**src/rtl/perf_event_counter_pkg.sv**
```systemverilog
// Shared constants for the performance counter bank and the multicycle control FSM.
package perf_event_counter_pkg;

    localparam int NUM_CNT   = 6;

    localparam int CNT_CYC   = 0;
    localparam int CNT_INST  = 1;
    localparam int CNT_BR    = 2;
    localparam int CNT_LD    = 3;
    localparam int CNT_ST    = 4;
    localparam int CNT_ADDIU = 5;

    localparam logic [5:0] OP_LW    = 6'b100011;
    localparam logic [5:0] OP_SW    = 6'b101011;
    localparam logic [5:0] OP_ADDIU = 6'b001001;
    localparam logic [5:0] OP_BEQ   = 6'b000100;
    localparam logic [5:0] OP_BNE   = 6'b000101;
    localparam logic [5:0] OP_J     = 6'b000010;
    localparam logic [5:0] OP_JAL   = 6'b000011;

    typedef logic [NUM_CNT-1:0] ev_vec_t;

endpackage

```
**src/rtl/perf_cnt_slice.sv**
```systemverilog
// One event counter: clear beats freeze beats increment; wrap sets a sticky overflow flag.
module perf_cnt_slice #(
    parameter int WIDTH = 32
) (
    input  logic             clk,
    input  logic             rst,
    input  logic             en_i,
    input  logic             clr_i,
    input  logic             frz_i,
    output logic [WIDTH-1:0] value_o,
    output logic             ovf_o
);

    logic [WIDTH-1:0] cnt_q, cnt_d;
    logic             ovf_q, ovf_d;

    always_comb begin
        cnt_d = cnt_q;
        ovf_d = ovf_q;
        if (clr_i) begin
            cnt_d = '0;
            ovf_d = 1'b0;
        end else if (!frz_i && en_i) begin
            cnt_d = cnt_q + WIDTH'(1);
            if (&cnt_q) ovf_d = 1'b1;
        end
    end

    always_ff @(posedge clk) begin
        if (rst) begin
            cnt_q <= '0;
            ovf_q <= 1'b0;
        end else begin
            cnt_q <= cnt_d;
            ovf_q <= ovf_d;
        end
    end

    assign value_o = cnt_q;
    assign ovf_o   = ovf_q;

endmodule

```
**src/rtl/perf_event_counter.sv**
```systemverilog
// Performance counter bank: classifies each control-FSM cycle into events and counts them.
// Selected counter is returned one cycle later on cnt_rdata; live taps are unregistered.
module perf_event_counter
    import perf_event_counter_pkg::*;
#(
    parameter int         WIDTH    = 32,
    parameter logic [5:0] OP_ADDIU = 6'b001001
) (
    input  logic               clk,
    input  logic               rst,
    input  logic               IRWrite,
    input  logic               MemRead,
    input  logic               MemWrite,
    input  logic               PCWrite,
    input  logic               PCWriteCond,
    input  logic               RegWrite,
    input  logic [5:0]         op,
    input  logic               cnt_freeze,
    input  logic               cnt_clear,
    input  logic [2:0]         cnt_sel,
    output logic [WIDTH-1:0]   cnt_rdata,
    output logic [NUM_CNT-1:0] cnt_ovf,
    output logic [WIDTH-1:0]   inst,
    output logic [WIDTH-1:0]   br,
    output logic [WIDTH-1:0]   ld,
    output logic [WIDTH-1:0]   st,
    output logic [WIDTH-1:0]   addiu
);

    ev_vec_t          ev;
    logic [WIDTH-1:0] cnt_val [NUM_CNT];
    logic [WIDTH-1:0] rdata_q, rdata_d;

    // Fetch also drives MemRead and PCWrite; mask those so only real loads/jumps count.
    always_comb begin
        ev            = '0;
        ev[CNT_CYC]   = 1'b1;
        ev[CNT_INST]  = IRWrite;
        ev[CNT_BR]    = PCWriteCond | (PCWrite & ~IRWrite);
        ev[CNT_LD]    = MemRead & ~IRWrite;
        ev[CNT_ST]    = MemWrite;
        ev[CNT_ADDIU] = RegWrite & (op == OP_ADDIU);
    end

    for (genvar i = 0; i < NUM_CNT; i++) begin : g_cnt
        perf_cnt_slice #(
            .WIDTH (WIDTH)
        ) u_slice (
            .clk     (clk),
            .rst     (rst),
            .en_i    (ev[i]),
            .clr_i   (cnt_clear),
            .frz_i   (cnt_freeze),
            .value_o (cnt_val[i]),
            .ovf_o   (cnt_ovf[i])
        );
    end

    always_comb begin
        rdata_d = '0;
        for (int i = 0; i < NUM_CNT; i++) begin
            if (cnt_sel == 3'(i)) rdata_d = cnt_val[i];
        end
    end

    always_ff @(posedge clk) begin
        if (rst) rdata_q <= '0;
        else     rdata_q <= rdata_d;
    end

    assign cnt_rdata = rdata_q;
    assign inst      = cnt_val[CNT_INST];
    assign br        = cnt_val[CNT_BR];
    assign ld        = cnt_val[CNT_LD];
    assign st        = cnt_val[CNT_ST];
    assign addiu     = cnt_val[CNT_ADDIU];

endmodule

```
**config.mk**
```make
export PLATFORM = ihp-sg13g2
export DESIGN_NAME = perf_event_counter
export DESIGN_NICKNAME = d
export VERILOG_FILES = /design/src/rtl/perf_event_counter_pkg.sv /design/src/rtl/perf_cnt_slice.sv /design/src/rtl/perf_event_counter.sv
export SDC_FILE = /design/constraint.sdc
export NUM_CORES = 1
export LEC_CHECK = 0
export BUFFER_PORTS_ARGS = -buffer_cell sg13g2_buf_2
export CAP_MARGIN = 20
export CORE_ASPECT_RATIO = 1.4
export CORE_MARGIN = 25
export CORE_UTILIZATION = 25
export CTS_CLUSTER_DIAMETER = 100
export DETAILED_ROUTE_END_ITERATION = 12
export SLEW_MARGIN = 20
export SYNTH_ARGS = -nofsm -noshare
export SYNTH_HDL_FRONTEND = slang
export SYNTH_SLANG_ARGS = --single-unit
```
**constraint.sdc**
```tcl
create_clock -name clk -period 4.2 [get_ports clk]
set_input_delay 0.63 -clock clk [delete_from_list [all_inputs] [get_ports clk]]
set_output_delay 0.63 -clock clk [all_outputs]
set_load 0.01 [all_outputs]
```
# Word level (Yosys, flattened, before mapping)
# Cells that the tools add are included.
totals:
  elab_cells: 51
  input_bits: 19
  output_inout_bits: 198
  reg_bits: 230
op_classes:
  bitwise_logic: 6
  n_addsub: 6
  n_reduce_logical: 14
  mux: 6
  eq_ne: 6
ops:
  columns: ["op", "n"]
  rows:
  - ["$reduce_and 33->1", 6]
  - ["$add 32x1->32 const B", 6]
  - ["$mux 32", 6]
  - ["$eq 3x2->1 const B", 2]
  - ["$eq 3x3->1 const B", 2]
  - ["$eq 6x4->1 const B", 1]
  - ["$logic_and 1x1->1", 5]
  - ["$and 1x1->1", 3]
  - ["$eq 3x1->1 const B", 1]
  - ["$logic_not 3->1", 1]
  - ["$not 1->1", 2]
  - ["$reduce_or 2->1", 1]
  - ["$logic_not 1->1", 1]
  - ["$or 1x1->1", 1]

# Logic depth before layout (Yosys ltp)
depth:
  word_depth: 7
  depth_mapped: 9
  depth_no_buf: 5

# Hierarchy
# From an unflattened synthesis, not the netlist that was laid out.
unflattened:
  cells_unflattened: 1255
  hier_area_um2: 22635.2
modules_own_cells:
  columns: ["module", "area_each_um2", "cells_each", "instances", "seq_area_each_um2"]
  rows:
  - ["perf_cnt_slice", 3002.8, 165, 6, 1616.6]
  - ["perf_event_counter", 4618.2, 265, 1, 1567.6]

# Worst setup path after synthesis
# No wires, ideal clock.
synth_path:
  kind: "input-to-reg"
  start: "in cnt_freeze"
  end: "reg g_cnt[1].u_slice.cnt_q[29]"
  required_time_ns: 4.074
  setup_ns: 0.126
  stages: 8
  n_path_buf: 3
  arrival_ns: 1.620
  slack_ns: 2.454
  cell_sequence: "buf_8 nand2b_2 nor4_2 nand4_1 buf_4 buf_8 or3_1 a21oi_1"
synth_between:
  elab_chain_cells: 2
synth_rtl:
  columns: ["item", "line", "text"]
  rows:
  - ["start, declared", "perf_event_counter.sv:18", "input logic cnt_freeze,"]
  - ["$logic_not 1->1", "perf_cnt_slice.sv:23", "end else if (!frz_i && en_i) begin"]
  - ["$logic_and 1x1->1", "perf_cnt_slice.sv:23", null]
  - ["end signal, assigned", "perf_cnt_slice.sv:34", "cnt_q <= cnt_d;"]
  - ["end, declared", "perf_cnt_slice.sv:14", "logic [WIDTH-1:0] cnt_q, cnt_d;"]
# No other way between the ends.
# A chain may end at the register's enable or synchronous reset.

# Worst setup path after layout
layout_path:
  start: "in cnt_freeze"
  end: "reg g_cnt[4].u_slice.cnt_q[29]"
layout_between:
  elab_chain_cells: 2
layout_rtl:
  columns: ["item", "line"]
  rows:
  - ["$logic_not 1->1", "perf_cnt_slice.sv:23"]
  - ["$logic_and 1x1->1", "perf_cnt_slice.sv:23"]
  - ["end signal, assigned", "perf_cnt_slice.sv:34"]
  - ["end, declared", "perf_cnt_slice.sv:14"]
# No other way between the ends.

==> key figures <==
Timing
  – Max Slew Vio Count: 0
  – Setup_tns: 0 ns
  – Final Hold Fails: 0
  – RSZ-0062 raised after global routing: false
  – Setup violators final: 0
  – Max-slew headroom: 0.746
  – Max-fanout violation count: 0
  – Clock Skews: 0.0111 ns
  – Fmax: 451 MHz
  – Final worst slack: around 2.0 ns
  – Worst hold margin: 0.289 ns
  – Fin crit period: 2.22 ns
  – Actual slew at the worst max-slew pin: approximately 0.64 ns
  – Tcrit/Tclk final: 0.528

Worst hold path
  – Worst hold path type: reg2reg
  – Hold path start: g_cnt[1].u_slice.ovf_o$_SDFFE_PP0P_

Synthesis
  – Synth warn: 1
  – Yosys cell types: 32
  – Top_reg_cell synth: dfrbpq_1
  – Compound-Gate Fraction of Synth Area: 0.0808
  – Post-Synthesis Cells: 1,551
  – Post-Syn Area: 23,900 um2
  – Xor/xnor cell area share of the yosys netlist: 0.0849
  – Register area share after synthesis: 0.471
  – Yosys reg bits: 230
  – Avg Cell Area, Syn: 15.4 um2
  – Multiplexer share of the synthesized area: 0.0152
  – Post-synthesis simple-gate area fraction: 0.246
  – Largest family of logic cells by synthesized area: simple AND/OR/NAND/NOR gates

Status
  – Status: finished clean

Detailed routing
  – Via count: 11.5k
  – WL/cell: 38.1 um
  – Residual DRC: 0
  – DR pass1 iterations: 5
  – Detailed Route WL: 69.6 mm
  – Antenna-violating nets left: 0
  – Routed vias/inst: about 6.3
  – Initial DRC count: 885

Clocking
  – Post_cts resized: 0
  – Clock slew at reported path FFs: roughly 0.020 ns
  – Cts hold-fix bufs: 0
  – CTS root buf: buf_16
  – CTS H-tree lvls: 3
  – CTS sink count: 230
  – CTS tree: done
  – Clock Latency Late Sink: 0.27 ns
  – Clock buffer depth: 3
  – CTS Buf Count: 38
  – # Post-CTS Setup Buffers: 0

Setup path
  – CP endpoint kind: register
  – Worst Path Arrival: about 2.4 ns
  – Crit path max fanout: 7
  – Critical Path Max Stage Delay: 0.49 ns
  – Crit-path slowest cell: nor3_1
  – WP buf/inv: 2
  – CP top delay family: simple AND/OR/NAND/NOR gates
  – Crit path required time: approximately 4.3 ns
  – Worst setup SP type: input pin
  – Critical-path cell list: buf_2, nand3b_1, nor3_1, buf_1, nand4_1, or3_1, a21oi_1
  – RR Startpoint: g_cnt[4].u_slice.value_o[0]$_SDFFE_PP0P_
  – Worst Setup SP: cnt_freeze
  – CP Class: in2reg

Cells and area
  – Most frequent cells in the layout: dfrbpq_1, tiehi, buf_2, nor2_1, xor2_1
  – Layout cell share with drive strength beyond 1: 0.145
  – Nets: between 1.5k and 2k
  – Diode count: 0
  – P&R area growth vs syn: 16.0%
  – Fin area: 27,800 um2

GRT
  – First-pass GRT wire length: 96.2 mm
  – Pin count of the biggest net entering global routing: 9
  – Total GRT Usage: 0.0686
  – Initial antenna violation count: 1
  – Vias in the first global route: 11.1k
  – GRT overflow: 0

Floorplanning
  – N_taps: 0
  – Die Footprint: 130,000 um2
  – # rows: 96
  – Die extent in x: slightly above 300 um
  – Die Y: roughly 420 um
  – Core footprint: between 90,000 and 100,000 um2
  – Starting Density: 0.253
  – I/O Pins: 217

Place
  – Hpwl dp: just under 60 mm
  – Port-buffer cells: 216
  – DP Area: 25,900 um2
  – GPL Wtd Cong: between 0.5 and 0.6
  – Placement-stage worst setup slack: 1.76 ns

Power and ir drop
  – Combinational power share: 0.020
  – Sw Ratio: 0.150
  – Part of the power in registers: 0.572
  – PD cells: 187 nW/um2
  – Worst VDD drop: between 4 and 5 mV
  – Pleak: 4300 nW
  – Total net switching power: 0.000781 W
  – Clk pwr share: 0.408
  – Internal power: 0.00442 W

Flow run
  – MaxCap Viol Count: 0
[layout make-up]
cell class / instances / area (um2)
Fill cell: 6365 / 67000
Sequential cell: 230 / 11300
Multi-Input combinational cell: 992 / 10200
Timing Repair Buffer: 301 / 2580
Clock buffer: 41 / 1860
Tie cell: 230 / 1670
Inverter: 31 / 169
Clock inverter: 1 / 7.26
[sequential cells by signal, indices dropped and copies added (netlist names)]
name,flops
g_cnt.u_slice.ovf_o,6
g_cnt.u_slice.value_o,192
cnt_rdata,32
[final timing paths]
path | to | slack [ns] | cells past startpoint
max | g_cnt[4].u_slice.value_o[29]$_SDFFE_PP0P_ | 1.98 | 7
min | g_cnt[1].u_slice.ovf_o$_SDFFE_PP0P_ | 0.29 | 2
max reg2reg | g_cnt[4].u_slice.value_o[29]$_SDFFE_PP0P_ | 2.20 | 6
min reg2reg | g_cnt[1].u_slice.ovf_o$_SDFFE_PP0P_ | 0.29 | 2
[Yosys cell counts (15+ instances only)]
cell type    n  area [um2]
nand2_1     70         508
xor2_1      96        1390
and2_1      36         327
or3_1       36         457
xnor2_1     44         639
mux2_1      18         327
a22oi_1     85         922
inv_1       31         169
or2_1       29         263
o21ai_1     47         426
nand3_1     82         744
nor3_1      22         200
nor4_1      16         174
nor2_1     183        1330
buf_1      270        1960
nor2b_1     30         272
and4_1      15         218
nand4_1     82         893
dfrbpq_1   230       11300
and3_1      15         191
buf_2       18         163
a21oi_1     59         535
[logic make-up (layout without fill, tap and decap cells)]
group / count (synthesis) / after routing
AO/OA/AOI/OAI: 195 / 195
flip-flops: 230 / 230
XOR/XNOR: 140 / 140
other: 1 / 230
AND/OR/NAND/NOR: 638 / 638
buffers and inverters: 328 / 374
multiplexers: 19 / 19
[power by group through the flow]
stage / clock, W / combinational [W] / sequential, W
floorplan: 0 / 0.0000714 / 0.00300
CTS: 0.00213 / 0.0000999 / 0.00297
global placement: 0 / 0.0000982 / 0.00300
detailed placement: 0 / 0.0000997 / 0.00300
finish: 0.00212 / 0.000105 / 0.00297
global route: 0.00222 / 0.000117 / 0.00297
[layer usage]
layer	wire length, um	vias up	track usage
Metal5	55	-	0
Metal4	4060	5	0.00405
Metal3	35200	441	0.122
Metal2	30300	5366	0.151
Metal1	-	5648	-
[worst min-delay path: cells and delay by family (launching register included)]
| family | cells | cell delay, ns |
|---|---|---|
| simple gates | 1 | 0.03 |
| flops | 1 | 0.18 |
| compound gates | 1 | 0.05 |
[stage by stage]
step           total power (W)  instances  utilization
2_1_floorplan          0.00307       1780            -
3_3_place_gp           0.00310       1784        0.273
3_5_place_dp           0.00310       1784        0.273
4_1_cts                0.00521       1826        0.293
5_1_grt                0.00531       1826        0.293
6_report               0.00520       1826        0.293
Note: power is estimated with default switching activity, not from simulation.
